File: config.mk
export PLATFORM = ihp-sg13g2
export DESIGN_NAME = window_minmax_flat
export DESIGN_NICKNAME = d
export VERILOG_FILES = /design/src/rtl/minmax_pkg.sv /design/src/rtl/window_minmax_if.sv /design/src/rtl/minmax_cmp.sv /design/src/rtl/window_minmax.sv /design/src/flat_wrapper.sv
export SDC_FILE = /design/constraint.sdc
export NUM_CORES = 1
export LEC_CHECK = 0
export BUFFER_PORTS_ARGS = -buffer_cell sg13g2_buf_1
export CAP_MARGIN = 0
export CORE_UTILIZATION = 38
export DETAILED_ROUTE_END_ITERATION = 8
export PLACE_DENSITY = 0.61
export RECOVER_POWER = 25
export REMOVE_ABC_BUFFERS = 1
export SLEW_MARGIN = 20
export SYNTH_ARGS = -nofsm -noshare
export SYNTH_HDL_FRONTEND = slang
export SYNTH_SLANG_ARGS = --single-unit
File: constraint.sdc
create_clock -name clk_i -period 3.6 [get_ports clk_i]
set_clock_uncertainty 0.1 [all_clocks]
set_input_delay 0.18 -clock clk_i [delete_from_list [all_inputs] [get_ports clk_i]]
set_output_delay 0.18 -clock clk_i [all_outputs]
set_load 0.02 [all_outputs]
File: src/rtl/minmax_pkg.sv
// Shared types and ordering helper for the min/max tracker.
// Also usable by other compare-family blocks.
package minmax_pkg;

  localparam int unsigned MAXW = 64;

  typedef enum logic [1:0] {
    IDLE,
    ACCUM,
    HOLD
  } state_e;

  // Signed order equals unsigned order once the sign bits are flipped.
  function automatic logic ord_lt(
    input logic [MAXW-1:0] a,
    input logic [MAXW-1:0] b,
    input logic            signed_mode,
    input int unsigned     w = MAXW
  );
    logic [MAXW-1:0] flip;
    flip = signed_mode ? (MAXW'(1) << (w - 1)) : '0;
    return (a ^ flip) < (b ^ flip);
  endfunction

endpackage

File: src/rtl/window_minmax_if.sv
// Sample stream in, windowed min/max result out.
// master: sample producer / result consumer; slave: the tracker.
interface window_minmax_if #(
  parameter int WIDTH  = 32,
  parameter int WINDOW = 8
);
  localparam int IDXW = $clog2(WINDOW);
  localparam int CNTW = $clog2(WINDOW + 1);

  logic             signed_i;
  logic [WIDTH-1:0] data_i;
  logic             valid_i;
  logic             ready_o;
  logic [WIDTH-1:0] min_o;
  logic [WIDTH-1:0] max_o;
  logic [IDXW-1:0]  min_idx_o;
  logic [IDXW-1:0]  max_idx_o;
  logic [CNTW-1:0]  count_o;
  logic             result_valid_o;
  logic             result_ready_i;

  modport master (
    output signed_i, data_i, valid_i,
    output result_ready_i,
    input  ready_o, min_o, max_o,
    input  min_idx_o, max_idx_o,
    input  count_o, result_valid_o
  );

  modport slave (
    input  signed_i, data_i, valid_i,
    input  result_ready_i,
    output ready_o, min_o, max_o,
    output min_idx_o, max_idx_o,
    output count_o, result_valid_o
  );
endinterface

File: src/rtl/minmax_cmp.sv
// Strict lt/gt of one sample against the running min and max.
// Ordering is the latched mode of the current window.
module minmax_cmp
  import minmax_pkg::*;
#(
  parameter int WIDTH = 32
) (
  input  logic [WIDTH-1:0] data,
  input  logic [WIDTH-1:0] cur_min,
  input  logic [WIDTH-1:0] cur_max,
  input  logic             signed_mode,
  output logic             lt,
  output logic             gt
);
  always_comb begin
    lt = ord_lt(MAXW'(data), MAXW'(cur_min),
                signed_mode, WIDTH);
    gt = ord_lt(MAXW'(cur_max), MAXW'(data),
                signed_mode, WIDTH);
  end
endmodule

File: src/rtl/window_minmax.sv
// Windowed min/max tracker: FSM, counter, result regs, handshakes.
// WINDOW_MINMAX_IDX_EN adds the min/max position registers.
module window_minmax
  import minmax_pkg::*;
#(
  parameter int WIDTH  = 32,
  parameter int WINDOW = 8
) (
  input logic            clk_i,
  input logic            rst_n_i,
  window_minmax_if.slave bus
);
  localparam int IDXW = $clog2(WINDOW);
  localparam int CNTW = $clog2(WINDOW + 1);

  if (WIDTH < 2 || WIDTH > 64 || WINDOW < 2) begin : g_bad
    $fatal(1, "window_minmax: bad WIDTH/WINDOW");
  end

  state_e           state_q, state_d;
  logic [CNTW-1:0]  count_q, count_d;
  logic [WIDTH-1:0] min_q, min_d;
  logic [WIDTH-1:0] max_q, max_d;
  logic             mode_q, mode_d;

  logic accept;
  logic lt, gt;
  logic upd_min, upd_max;

  minmax_cmp #(.WIDTH(WIDTH)) u_cmp (
    .data        (bus.data_i),
    .cur_min     (min_q),
    .cur_max     (max_q),
    .signed_mode (mode_q),
    .lt          (lt),
    .gt          (gt)
  );

  assign bus.ready_o = (state_q != HOLD);
  assign accept      = bus.valid_i && bus.ready_o;
  // The first sample of a window seeds both extremes.
  assign upd_min = accept && (state_q == IDLE || lt);
  assign upd_max = accept && (state_q == IDLE || gt);

  always_comb begin
    state_d = state_q;
    count_d = count_q;
    min_d   = min_q;
    max_d   = max_q;
    mode_d  = mode_q;
    unique case (state_q)
      IDLE: if (accept) begin
        mode_d  = bus.signed_i;
        count_d = CNTW'(1);
        state_d = ACCUM;
      end
      ACCUM: if (accept) begin
        count_d = count_q + CNTW'(1);
        if (count_q == CNTW'(WINDOW - 1))
          state_d = HOLD;
      end
      HOLD: if (bus.result_ready_i) begin
        count_d = '0;
        state_d = IDLE;
      end
      default: state_d = IDLE;
    endcase
    if (upd_min) min_d = bus.data_i;
    if (upd_max) max_d = bus.data_i;
  end

  always_ff @(posedge clk_i or negedge rst_n_i) begin
    if (!rst_n_i) begin
      state_q <= IDLE;
      count_q <= '0;
      min_q   <= '0;
      max_q   <= '0;
      mode_q  <= 1'b0;
    end else begin
      state_q <= state_d;
      count_q <= count_d;
      min_q   <= min_d;
      max_q   <= max_d;
      mode_q  <= mode_d;
    end
  end

`ifdef WINDOW_MINMAX_IDX_EN
  logic [IDXW-1:0] min_idx_q, min_idx_d;
  logic [IDXW-1:0] max_idx_q, max_idx_d;
  logic [IDXW-1:0] pos;

  // count_q is zero in IDLE, so it is the position in both states.
  assign pos = count_q[IDXW-1:0];

  always_comb begin
    min_idx_d = min_idx_q;
    max_idx_d = max_idx_q;
    if (upd_min) min_idx_d = pos;
    if (upd_max) max_idx_d = pos;
  end

  always_ff @(posedge clk_i or negedge rst_n_i) begin
    if (!rst_n_i) begin
      min_idx_q <= '0;
      max_idx_q <= '0;
    end else begin
      min_idx_q <= min_idx_d;
      max_idx_q <= max_idx_d;
    end
  end

  assign bus.min_idx_o = min_idx_q;
  assign bus.max_idx_o = max_idx_q;
`else
  assign bus.min_idx_o = '0;
  assign bus.max_idx_o = '0;
`endif

  assign bus.min_o          = min_q;
  assign bus.max_o          = max_q;
  assign bus.count_o        = count_q;
  assign bus.result_valid_o = (state_q == HOLD);
endmodule
File: src/flat_wrapper.sv
// flat-port wrapper written by rule: the top's interface ports become plain ports
module window_minmax_flat import minmax_pkg::*;
#(
  parameter int WIDTH  = 32,
  parameter int WINDOW = 8
)
  (clk_i, rst_n_i, bus_signed_i, bus_data_i, bus_valid_i, bus_result_ready_i, bus_ready_o, bus_min_o, bus_max_o, bus_min_idx_o, bus_max_idx_o, bus_count_o, bus_result_valid_o);
  window_minmax_if #(.WIDTH(WIDTH), .WINDOW(WINDOW)) bus_i ();
  input logic clk_i;
  input logic rst_n_i;
  input wire logic [$bits(bus_i.signed_i)-1:0] bus_signed_i;
  input wire logic [$bits(bus_i.data_i)-1:0] bus_data_i;
  input wire logic [$bits(bus_i.valid_i)-1:0] bus_valid_i;
  input wire logic [$bits(bus_i.result_ready_i)-1:0] bus_result_ready_i;
  output wire logic [$bits(bus_i.ready_o)-1:0] bus_ready_o;
  output wire logic [$bits(bus_i.min_o)-1:0] bus_min_o;
  output wire logic [$bits(bus_i.max_o)-1:0] bus_max_o;
  output wire logic [$bits(bus_i.min_idx_o)-1:0] bus_min_idx_o;
  output wire logic [$bits(bus_i.max_idx_o)-1:0] bus_max_idx_o;
  output wire logic [$bits(bus_i.count_o)-1:0] bus_count_o;
  output wire logic [$bits(bus_i.result_valid_o)-1:0] bus_result_valid_o;
  assign bus_i.signed_i = bus_signed_i;
  assign bus_i.data_i = bus_data_i;
  assign bus_i.valid_i = bus_valid_i;
  assign bus_i.result_ready_i = bus_result_ready_i;
  assign bus_ready_o = bus_i.ready_o;
  assign bus_min_o = bus_i.min_o;
  assign bus_max_o = bus_i.max_o;
  assign bus_min_idx_o = bus_i.min_idx_o;
  assign bus_max_idx_o = bus_i.max_idx_o;
  assign bus_count_o = bus_i.count_o;
  assign bus_result_valid_o = bus_i.result_valid_o;
  window_minmax #(.WIDTH(WIDTH), .WINDOW(WINDOW)) u_core (.clk_i(clk_i), .rst_n_i(rst_n_i), .bus(bus_i));
endmodule
# After elaboration in Yosys (flattened, before gate mapping)

Cells that the tools add are included.

Flip-flop bits (word level): 71
Output and inout bits: 76
Word-level logic and storage cells: 39
Bits of input ports: 37

Reductions and logical operators: 10
Bitwise gates (word level): 3
$lt $le $gt $ge: 2
$add $sub $neg: 1
Eq/ne operators: 8
Muxes and demuxes: 10

Operator list:

| cell                                                                    | number |
|---|---|
| 64-bit < comparator                                                     | 1 |
| 32-bit bitwise XOR                                                      | 2 |
| 32-bit by 64-bit bitwise XOR with 64-bit output                         | 1 |
| 32-bit < comparator                                                     | 1 |
| 32-bit 2-to-1 mux                                                       | 1 |
| 4-bit 2-to-1 mux                                                        | 3 |
| 4-bit one-hot mux with 3 select lines                                   | 1 |
| 2-bit 2-to-1 mux                                                        | 4 |
| 4-bit AND reduction                                                     | 2 |
| 2-bit by 1-bit inequality test with 1-bit output, second input constant | 3 |
| 2-bit one-hot mux with 3 select lines                                   | 1 |
| 4-bit by 1-bit adder with 4-bit output, second input constant           | 1 |
| 4-bit by 3-bit == test with 1-bit output, second input constant         | 1 |
| 2-bit inequality test, second input constant                            | 2 |
| 1-bit logical AND                                                       | 3 |
| 3-bit nonzero test                                                      | 1 |
| 2-bit by 1-bit == test with 1-bit output, second input constant         | 1 |
| 2-bit == test, second input constant                                    | 1 |
| 2-bit zero test                                                         | 1 |
| 1-bit logical OR                                                        | 2 |
| 2-bit AND reduction                                                     | 1 |

# Logic depth before layout (Yosys ltp)

Gate-level depths: netlist of the first run.

Word-level depth: 5
Depth in mapped cells: 12
Mapped depth without buffers: 8

# Cells and area by module

From an unflattened synthesis of the first run, not the netlist that was laid out.

Cells, all modules: 427
Area, all modules: 7743.6 um^2

By module, submodules not included:

| module        | area an instance (um^2) | cells each | times used |
|---|---|---|---|
| window_minmax | 5435.9                  | 190        | 1 |
| minmax_cmp    | 2307.7                  | 237        | 1 |

# Least setup slack after synthesis of the first run

No wires, ideal clock.

Kind: flip-flop to flip-flop
Start point: reg u_core.state_q[1]
End point: reg u_core.min_q[19] (netlist: u_core.bus.min_o[19])
Period minus slack after synthesis: 1.701 ns
Setup slack: 1.899 ns
Arrival time: 1.478 ns
Stages on the path, launching flop included: 13
Data required time: 3.377 ns
Path through: dfrbpq_1 buf_16 or2_1 buf_8 nand4_1 nor4_2 nand2_2 nor4_2 nor2b_1 or4_1 buf_8 buf_16 mux2_1

Word-level cells in the longest chain between the ends: 3

RTL lines:

| element                                                         | line                                     | source |
|---|---|---|
| start: declaration                                              | window_minmax.sv:20                      | `state_e state_q, state_d;` |
| start signal: assignment                                        | window_minmax.sv:80                      | `state_q <= state_d;` |
| 2-bit inequality test / 2-bit zero test (equally long branches) | window_minmax.sv:39, window_minmax.sv:42 |  |
| 1-bit logical AND / 1-bit logical OR (equally long branches)    | window_minmax.sv:40, window_minmax.sv:42 |  |
| 1-bit logical AND *                                             | window_minmax.sv:42                      | `assign upd_min = accept && (state_q == IDLE \|\| lt);` |
| end signal: assignment                                          | window_minmax.sv:82                      | `min_q <= min_d;` |
| end: declaration                                                | window_minmax.sv:22                      | `logic [WIDTH-1:0] min_q, min_d;` |

Mark *: on every way between the ends. The rest lies on a longest branch, timed or not.
A chain may end at the register's enable or synchronous reset.

# Worst setup path after layout of the first run

Start point: reg u_core.state_q[1]
End point: reg u_core.min_q[5] (netlist: u_core.bus.min_o[5])

The elaborated chain is that of the path after synthesis.

==> flow_summary.json, run 1 <==
{
  "ctsResizeCount": 0,
  "clk_pin_slew_ns": 0.03,
  "globalRoute.totalOverflow": 0,
  "p_int_w": 0.00304,
  "fin_crit_ns": 2.38,
  "synthCells": 458,
  "initial_core_util_pct": 39.3,
  "clkPwrFrac_pct": 22.0,
  "setup_viol_count_final": 0,
  "combPwrFrac_pct": 34.7,
  "n_fill_cell": 1217,
  "power.leakage_nw": 738,
  "hold_viol": 0,
  "synth_cell_type_count": 33,
  "ys_seq_area_share_pct": 43.9,
  "synth-seq-cells": 71,
  "hold_start": "bus_data_i[0]",
  "grt_util_all_layers_pct": 6.94,
  "critPathCaptureType": "flop",
  "routed_wl_mm": 16.0,
  "syn_area_mm2": 0.00792,
  "holdWs_ns": 0.0212,
  "rows": 37,
  "grt.busiest_layer": "Metal2",
  "grt_pass1_vias": 3727,
  "vias_per_cell": 5.98,
  "cts_made_buffers": 17,
  "grt_pass1_wl_mm": 24.9,
  "synth_comb_area_leader": "simple AND/OR/NAND/NOR gates",
  "slowest_delay_ns": 0.29,
  "die_x_um": 179,
  "grt_use_metal3_pct": 11.3,
  "worst_slew_pin_slew_ns": 0.263,
  "syn_area_per_cell_um2": 17.3,
  "tritoncts": "built",
  "hold_path.class": "input port to flop",
  "hold_buffers": 2,
  "antenna_left": 0,
  "die_area_mm2": 0.0322,
  "reg2reg_slack_ns": 1.22,
  "insertion_delay_ns": 0.30,
  "ir_drop_mv": 7.25,
  "h-tree-depth": 4,
  "crit_arrival_ns": 2.46,
  "grt_use_metal4_pct": 0,
  "cts-root-buf": "buf_8",
  "drt_first_pass_iters": 4,
  "p_switching_w": 0.00133,
  "r2r_cells": 10,
  "seqPwrFrac_pct": 43.3,
  "status": "finished with violations",
  "start_kind": "flop",
  "drv_fanout": 1,
  "dr.first_iter.drc_count": 179,
  "drv_cap": 0,
  "synthXorXnorAreaFrac_pct": 3.30,
  "ioPinCount": 113,
  "nWellTaps": 0,
  "synth_compound_area_share_pct": 7.63,
  "post-cts-setup-buffers": 0,
  "cts_buffer_depth": 2,
  "worstHoldEndpoint": "u_core.bus.max_o[0]",
  "min_path_cells": 2,
  "drv_slew": 0,
  "syn_to_final_growth_pct": 15.9,
  "core_mm2": 0.0201,
  "routedWlPerCell_um": 27.4,
  "antenna_found_initial": 0,
  "cp.required_ns": 3.67,
  "io_buffers": 106,
  "rr_startpoint": "u_core.state_q[1]",
  "swShare_pct": 30.5,
  "yosys.area_share.simple_pct": 21.2,
  "gp_congestion": 0.523,
  "slew_headroom_pct": 89.5,
  "path_class": "flop to flop",
  "die-height_um": 179,
  "crit_path_max_fanout": 8,
  "power_density_mw_per_mm2": 476,
  "timing.critical_path.slowest_stage_cell": "buf_1",
  "period_share_pct": 66.2,
  "route.detailed.drc": 0,
  "grt_max_degree": 17,
  "max_freq_mhz": 420,
  "crit_chain": "or2_1, nand4_1, nor4_2, nand2_2, nor4_2, nor2b_1, or4_1, buf_1, buf_1, mux2_1",
  "drive_above_1_share_pct": 3.59,
  "worstReg2RegEnd": "u_core.bus.min_o[5]",
  "violations": "fanout limit",
  "dp_hpwl_mm": 12.9,
  "clkSinkCount": 71,
  "finalNetCount": 615,
  "final.setup.tns_ns": 0,
  "num_antenna_cells": 0,
  "grtUsagemetal2_pct": 17.0,
  "rsz0062_at_grt": "no",
  "synth_mux_area_share_pct": 14.9,
  "yosys_warnings": 1,
  "vias": 3501
}
## sequential cells by signal, summed over array words and instances (netlist names)
signal	cells
u_core.state_q	2
u_core.bus.count_o	4
u_core.bus.min_o	32
u_core.bus.max_o	32
u_core.mode_q	1
## cell usage in the layout, fill, tap and decap left out, types with 12 or more instances in the layout
master	synthesis	routed
buf_1	13	128
buf_16	4	16
dfrbpq_1	71	71
inv_1	31	40
mux2_1	65	65
nand2_1	14	14
nand2b_1	58	58
nand3_1	19	19
nand4_1	12	12
nor2_1	20	20
nor2b_1	28	28
o21ai_1	27	27
## Yosys cell counts, drive strengths merged
cell / count / area, um2
nand3: 19 / 172
or3: 2 / 25.4
and4: 3 / 43.5
nand2: 15 / 112
nor4: 7 / 109
nand3b: 2 / 25.4
a21o: 1 / 12.7
or2: 2 / 18.1
a221oi: 11 / 160
nand2b: 58 / 526
xnor2: 10 / 145
o21ai: 27 / 245
or4: 1 / 14.5
nor3: 8 / 72.6
inv: 31 / 169
nor2b: 28 / 254
and3: 1 / 12.7
mux2: 65 / 1180
a21oi: 11 / 99.8
and2: 2 / 18.1
buf: 34 / 537
dfrbpq: 71 / 3480
xor2: 8 / 116
tielo: 1 / 7.26
a22oi: 8 / 86.8
nand4: 12 / 131
nor2: 20 / 145
## worst max path at each step
stage / endpoint / from
finish: u_core.bus.min_o[5] / u_core.state_q[1]
global route: u_core.bus.min_o[5] / u_core.state_q[1]
CTS: u_core.bus.min_o[5] / u_core.state_q[1]
detailed placement: u_core.bus.min_o[5] / bus_data_i[31]
global placement: u_core.bus.min_o[5] / bus_data_i[31]
floorplan: u_core.bus.max_o[0] / u_core.bus.max_o[31]
## metrics by stage
| stage | utilization [%] | setup WS (ns) | total power, W | instance area [um2] | std cells |
|---|---|---|---|---|---|
| floorplan | - | 1.19 | 0.00297 | 7420 | 429 |
| global placement | 41.4 | 1.10 | 0.00342 | 8340 | 557 |
| detailed placement | 41.4 | 1.09 | 0.00344 | 8340 | 557 |
| CTS | 45.6 | 1.15 | 0.00442 | 9180 | 585 |
| global route | 45.6 | 0.979 | 0.00462 | 9180 | 585 |
| finish | 45.6 | 1.22 | 0.00437 | 9180 | 585 |
## area by class of cell
| class | instances | area (um2) | share of cell area [%] |
|---|---|---|---|
| clock buffers | 17 | 749 | 8.17 |
| clock inverters | 9 | 49.0 | 0.534 |
| inverters | 31 | 169 | 1.84 |
| multi-input cells | 321 | 3720 | 40.6 |
| flip-flops and latches | 71 | 3480 | 37.9 |
| tie cells | 6 | 43.5 | 0.475 |
| repair buffers | 130 | 962 | 10.5 |
## power by group through the flow
stage	clock (W)	combinational, W	sequential [W]
finish	0.000960	0.00152	0.00189
global route	0.00101	0.00166	0.00195
CTS	0.000975	0.00154	0.00190
detailed placement	0	0.00153	0.00191
global placement	0	0.00152	0.00190
floorplan	0	0.000915	0.00205
## worst max-delay path, delay by kind of cell (launching register included)
family / cells / cell delay [ns]
DFF: 1 / 0.26
and+or+nand+nor: 7 / 1.15
muxes: 1 / 0.22
buffers and inverters: 2 / 0.53
## cells by family after synthesis
family | count (synthesis)
XOR/XNOR | 18
AO/OA/AOI/OAI | 58
AND/OR/NAND/NOR | 180
buffers and inverters | 65
flip-flops | 71
multiplexers | 65
other | 1
## layer usage
metal	up-vias	routed length, um
Metal3	33	7320
Metal5	-	0
Metal4	0	161
Metal1	1870	-
Metal2	1598	8540
Note: power is estimated with default switching activity, not from simulation.
==> run 2, diff against run 1 <==
- ABC_AREA: default -> 1
- PLACE_DENSITY: 0.61 -> 0.6
- clock period: 3.6 -> 2.35 ns (I/O delays scaled with it)
==> flow_summary.json, run 2 <==
{
  "finalNetCount": 806,
  "timing.critical_path.slowest_stage_cell": "dlygate4sd3_1",
  "route.detailed.drc": 0,
  "syn_area_per_cell_um2": 14.2,
  "initial_core_util_pct": 39.5,
  "period_share_pct": 86.2,
  "h-tree-depth": 4,
  "cts_buffer_depth": 2,
  "clk_pin_slew_ns": 0.03,
  "hold_path.class": "input port to async pin",
  "synth_cell_type_count": 31,
  "die-height_um": 184,
  "hold_viol": 0,
  "power_density_mw_per_mm2": 655,
  "insertion_delay_ns": 0.30,
  "gp_congestion": 0.511,
  "dp_hpwl_mm": 15.0,
  "grt_pass1_vias": 4644,
  "final_common_cell": "nand2_2",
  "worst_slew_pin_slew_ns": 0.407,
  "grt_util_all_layers_pct": 8.02,
  "synth_most_common_cell": "nand2_2",
  "nWellTaps": 0,
  "ir_drop_mv": 11.8,
  "synth-seq-cells": 71,
  "synth.cells.most_frequent": "nand2_2, dfrbpq_1, nand3_1",
  "synth_area_leader_cell": "dfrbpq_1",
  "n_fill_cell": 1297,
  "critPathCaptureType": "flop",
  "clkSinkCount": 71,
  "globalRoute.totalOverflow": 0,
  "routedWlPerCell_um": 24.7,
  "dpl_cell_area_mm2": 0.00915,
  "cts_made_buffers": 17,
  "ys_dominant_reg_cell": "dfrbpq_1",
  "ioPinCount": 113,
  "grt_pass1_wl_mm": 30.8,
  "layout_common_cells": "nand2_2, buf_1, inv_1",
  "rows": 38,
  "drv_cap": 0,
  "cts-root-buf": "buf_8",
  "setup_viol_count_final": 0,
  "vias_per_cell": 5.61,
  "core_mm2": 0.0213,
  "start_kind": "input port",
  "grt_max_degree": 17,
  "drv_slew": 0,
  "tritoncts": "built",
  "design_area_mm2": 0.0105,
  "slowest_delay_ns": 0.35,
  "synth_top_area_share_pct": 41.4,
  "violations": "fanout limit",
  "antenna_left": 0,
  "die_x_um": 184,
  "vias": 4353,
  "status": "finished with violations",
  "fin_crit_ns": 2.02,
  "die_area_mm2": 0.0338,
  "cp.required_ns": 2.42,
  "num_antenna_cells": 0,
  "final.setup.tns_ns": 0,
  "ys_seq_area_share_pct": 41.4,
  "crit_path_max_fanout": 8,
  "synthTopCellsByArea": "dfrbpq_1, nand2_2, nand3_1",
  "io_buffers": 106,
  "antenna_found_initial": 0,
  "critPathMostFrequentCell": "nand2_2",
  "routed_wl_mm": 19.2,
  "syn_to_final_growth_pct": 25.1,
  "synthCells": 592,
  "dr.first_iter.drc_count": 178,
  "crit_arrival_ns": 2.10,
  "slew_headroom_pct": 83.8,
  "post-cts-setup-buffers": 0,
  "yosys_warnings": 1,
  "rsz0062_at_grt": "no",
  "crit_chain": "dlygate4sd3_1, buf_1, inv_2, a22oi_1, nand4_1, nor4_2, nand2_2, nand2_2, nand2_2, nand2_2, nand2_2, nand2_2, nand2_2, nand2_2, nand2_2, nand2_2, buf_1, nand2_1, nand2_1",
  "max_freq_mhz": 494,
  "drive_above_1_share_pct": 23.8,
  "power.leakage_nw": 736,
  "drv_fanout": 1,
  "drt_first_pass_iters": 4,
  "path_class": "input port to flop",
  "syn_area_mm2": 0.00841
}
## run 2: cell types whose count changed in the layout (fill, tap and decap cells not counted), moves of 26 or more
| cell | previous run | this run |
|---|---|---|
| dlygate4sd3_1 | 2 | 35 |
| nand3_1 | 19 | 71 |
| inv_1 | 40 | 75 |
| nand2_1 | 14 | 40 |
| nand2_2 | 1 | 151 |
| mux2_1 | 65 | 1 |
| nand2b_1 | 58 | 15 |
## run 2: worst paths after layout
path	end	slack, ns	cells after the start	start
worst max-delay path	u_core.bus.max_o[31]	0.33	19	bus_data_i[11]
worst min-delay path	u_core.bus.min_o[25]	0.09	1	rst_n_i
worst max register to register	u_core.bus.min_o[26]	0.37	14	u_core.mode_q
worst min register to register	u_core.bus.min_o[10]	0.20	2	u_core.bus.min_o[10]
max in group asynchronous	u_core.bus.max_o[18]	1.49	3	rst_n_i
min in group clk_i	u_core.bus.min_o[10]	0.20	2	u_core.bus.min_o[10]
## run 2: per-stage QoR
stage	setup WS, ns	cells	hold WS [ns]	utilization [%]	total power [W]
2_1_floorplan	-0.629	569	0.115	-	0.00452
3_3_place_gp	0.350	715	0.186	42.9	0.00538
3_5_place_dp	0.369	715	0.197	42.9	0.00543
4_1_cts	0.316	776	0.0781	49.4	0.00696
5_1_grt	0.131	776	0.101	49.4	0.00734
6_report	0.325	776	0.0870	49.4	0.00689
## run 2: per-layer routing
| layer | up-vias | routed length, um | global-route usage (%) |
|---|---|---|---|
| Metal4 | 2 | 376 | 0 |
| Metal5 | - | 7 | 0 |
| Metal3 | 73 | 8950 | 13.2 |
| Metal1 | 2318 | - | - |
| Metal2 | 1960 | 9850 | 19.5 |
## run 2: logic make-up after synthesis
group,after synthesis,synth area share [%]
other,1,0.0863
flip-flops,71,41.4
buffers and inverters,101,9.22
multiplexers,1,0.216
AO/OA/AOI/OAI,69,8.51
AND/OR/NAND/NOR,341,39.2
XOR/XNOR,8,1.38
## run 2: where the power goes
group	total [W]	switching, W	internal [W]
Clock	0.00147	0.000442	0.00103
Combinational	0.00255	0.00162	0.000925
Sequential	0.00287	0.000419	0.00245
Total	0.00689	0.00248	0.00440
## run 2: worst max-delay path, delay by kind of cell
kind	cells	cell delay, ns
and+or+nand+nor	14	1.07
buffers and inverters	4	0.83
AOI/OAI and AO/OA	1	0.11
## run 2: area by class of cell
cell class	count	area, um2	area share (%)
flip-flops and latches	71	3480	33.1
clock buffers	17	749	7.13
clock inverters	9	49.0	0.466
repair buffers	181	1630	15.5
tie cells	6	43.5	0.414
inverters	73	414	3.93
multi-input cells	419	4150	39.4
## run 2: timing repair
item,CTS,global route
endpoints found under the hold margin,67,0
resized for setup,0,0
setup endpoints to repair,0,0
hold buffers,35,0
==> run 3, diff against run 2 <==
- CORE_UTILIZATION: 38 -> 56
- PLACE_DENSITY: 0.6 -> 0.83
- REMOVE_ABC_BUFFERS: 1 -> default
==> flow_summary.json, run 3 (synthesis results as in run 2) <==
{
  "status": "finished with violations",
  "violations": "fanout limit",
  "seqPwrFrac_pct": 45.6,
  "grt_pass1_vias": 4592,
  "io_buffers": 106,
  "initial_core_util_pct": 57.0,
  "grt_max_degree": 17,
  "insertion_delay_ns": 0.34,
  "die-height_um": 158,
  "drive_above_1_share_pct": 23.8,
  "rows": 32,
  "core_mm2": 0.0147,
  "dp_hpwl_mm": 14.2,
  "die_area_mm2": 0.0248,
  "grt_pass1_wl_mm": 29.2,
  "hold_path.class": "flop to flop",
  "power_density_mw_per_mm2": 618,
  "post-cts-setup-buffers": 0,
  "clkPwrFrac_pct": 13.8,
  "dr.first_iter.drc_count": 321,
  "ioPinCount": 113,
  "final_common_cell": "nand2_2",
  "setup_viol_count_final": 0,
  "cts_made_buffers": 17,
  "crit_path_max_fanout": 8,
  "rsz0062_at_grt": "no",
  "final.setup.tns_ns": 0,
  "drv_slew": 0,
  "drv_cap": 0,
  "swShare_pct": 37.9,
  "num_antenna_cells": 0,
  "p_switching_w": 0.00238,
  "clkSinkCount": 71,
  "finalNetCount": 806,
  "syn_to_final_growth_pct": 21.0,
  "cts-root-buf": "buf_4",
  "drv_fanout": 1,
  "routedWlPerCell_um": 23.5,
  "worst-path-buf-inv": 3,
  "antenna_left": 0,
  "start_kind": "input port",
  "placedCellCount": 713,
  "critPathCaptureType": "flop",
  "power_w": 0.00629,
  "layout_common_cells": "nand2_2, buf_1, inv_1",
  "crit_chain": "dlygate4sd3_1, buf_1, xnor2_1, nand3_1, nand2_1, nand2_2, nand2_2, nand2_2, nand2_2, nand2_2, nand2_2, nand2_2, nand2_2, nand2_2, nand2_2, nand2_2, nand2_2, nand2_2, nand2_2, buf_1, nand2_2, nand2_2",
  "nWellTaps": 0,
  "power.leakage_nw": 354,
  "crit_arrival_ns": 2.10,
  "tritoncts": "built",
  "slew_headroom_pct": 84.2,
  "grt_util_all_layers_pct": 10.2,
  "die_x_um": 158,
  "worst_slew_pin_slew_ns": 0.397,
  "h-tree-depth": 4,
  "cp.required_ns": 2.47,
  "clk_pin_slew_ns": 0.03,
  "reg2reg_slack_ns": 0.39,
  "p_int_w": 0.00390,
  "cts_buffer_depth": 2,
  "period_share_pct": 84.5,
  "max_freq_mhz": 503,
  "globalRoute.totalOverflow": 0,
  "routed_wl_mm": 18.2,
  "fin_cells": 776,
  "hold_viol": 0,
  "vias": 4542,
  "ir_drop_mv": 11.5,
  "slowest_delay_ns": 0.34,
  "route.detailed.drc": 0,
  "vias_per_cell": 5.85,
  "path_class": "input port to flop",
  "gp_congestion": 0.520,
  "crit_family": "simple AND/OR/NAND/NOR gates",
  "drt_first_pass_iters": 5,
  "fin_crit_ns": 1.99,
  "critPathMostFrequentCell": "nand2_2",
  "timing.critical_path.slowest_stage_cell": "dlygate4sd3_1",
  "combPwrFrac_pct": 40.6,
  "antenna_found_initial": 0
}
-- run 3: cell types whose count changed in the layout (fill, tap and decap cells not counted), sizes merged --
cell	before	now
buf	163	161
dlygate4sd3	35	37
-- run 3: what timing repair did --
item / 4_1_cts / 5_1_grt
hold endpoints to repair: 71 / 0
setup endpoints to repair: 0 / 0
hold buffers: 37 / 0
gates resized for setup: 0 / 0
-- run 3: worst paths after layout --
| kind | cells after the start | from | endpoint |
|---|---|---|---|
| max | 22 | bus_data_i[2] | u_core.bus.min_o[29] |
| min | 2 | u_core.bus.max_o[2] | u_core.bus.max_o[2] |
| max reg2reg | 14 | u_core.mode_q | u_core.bus.min_o[29] |
| min reg2reg | 2 | u_core.bus.max_o[2] | u_core.bus.max_o[2] |
| max in group asynchronous | 5 | rst_n_i | u_core.bus.max_o[18] |
| min in group asynchronous | 2 | rst_n_i | u_core.bus.max_o[0] |
-- run 3: metal layers --
| layer | up-vias | GRT usage, % | routed length [um] | part of all wire, % |
|---|---|---|---|---|
| Metal2 | 2032 | 26.5 | 9650 | 53 |
| Metal1 | 2325 | - | - | - |
| Metal4 | 10 | 0.0738 | 878 | 4.8 |
| Metal3 | 175 | 15.4 | 7620 | 42 |
| Metal5 | - | 0 | 53 | 0.29 |
-- run 3: power by group through the flow --
stage / Combinational (W) / Clock, W / Sequential, W
finish: 0.00255 / 0.000865 / 0.00287
global route: 0.00281 / 0.000936 / 0.00293
CTS: 0.00256 / 0.000880 / 0.00287
detailed placement: 0.00250 / 0 / 0.00288
global placement: 0.00240 / 0 / 0.00286
floorplan: 0.00161 / 0 / 0.00309
-- run 3: final cells by class --
class,count,area [um2]
multi-input combinational,419,4150
timing repair buffer,181,1650
clock inverter,9,49.0
tie,6,43.5
inverter,73,414
fill,728,4570
sequential,71,3480
clock buffer,17,392
-- run 3: metrics by stage --
stage	util [%]	instance area, um2	hold slack [ns]	setup WS (ns)
global route	69.0	10200	0.208	0.241
finish	69.0	10200	0.202	0.364
detailed placement	61.9	9140	0.189	0.377
floorplan	-	8440	0.115	0.789
CTS	69.0	10200	0.199	0.360
global placement	61.9	9140	0.184	0.409
-- run 3: worst reg2reg max path: stages (launching register included) --
cell	delay, ns
dfrbpq_1	0.24
xnor2_1	0.18
inv_2	0.06
nand2_1	0.04
o21ai_1	0.10
nor3_2	0.14
nand2_2	0.08
a221oi_1	0.10
a221oi_1	0.08
nand2_2	0.07
nand2_2	0.14
nand2_2	0.13
buf_1	0.27
nand2_2	0.10
nand2_2	0.04
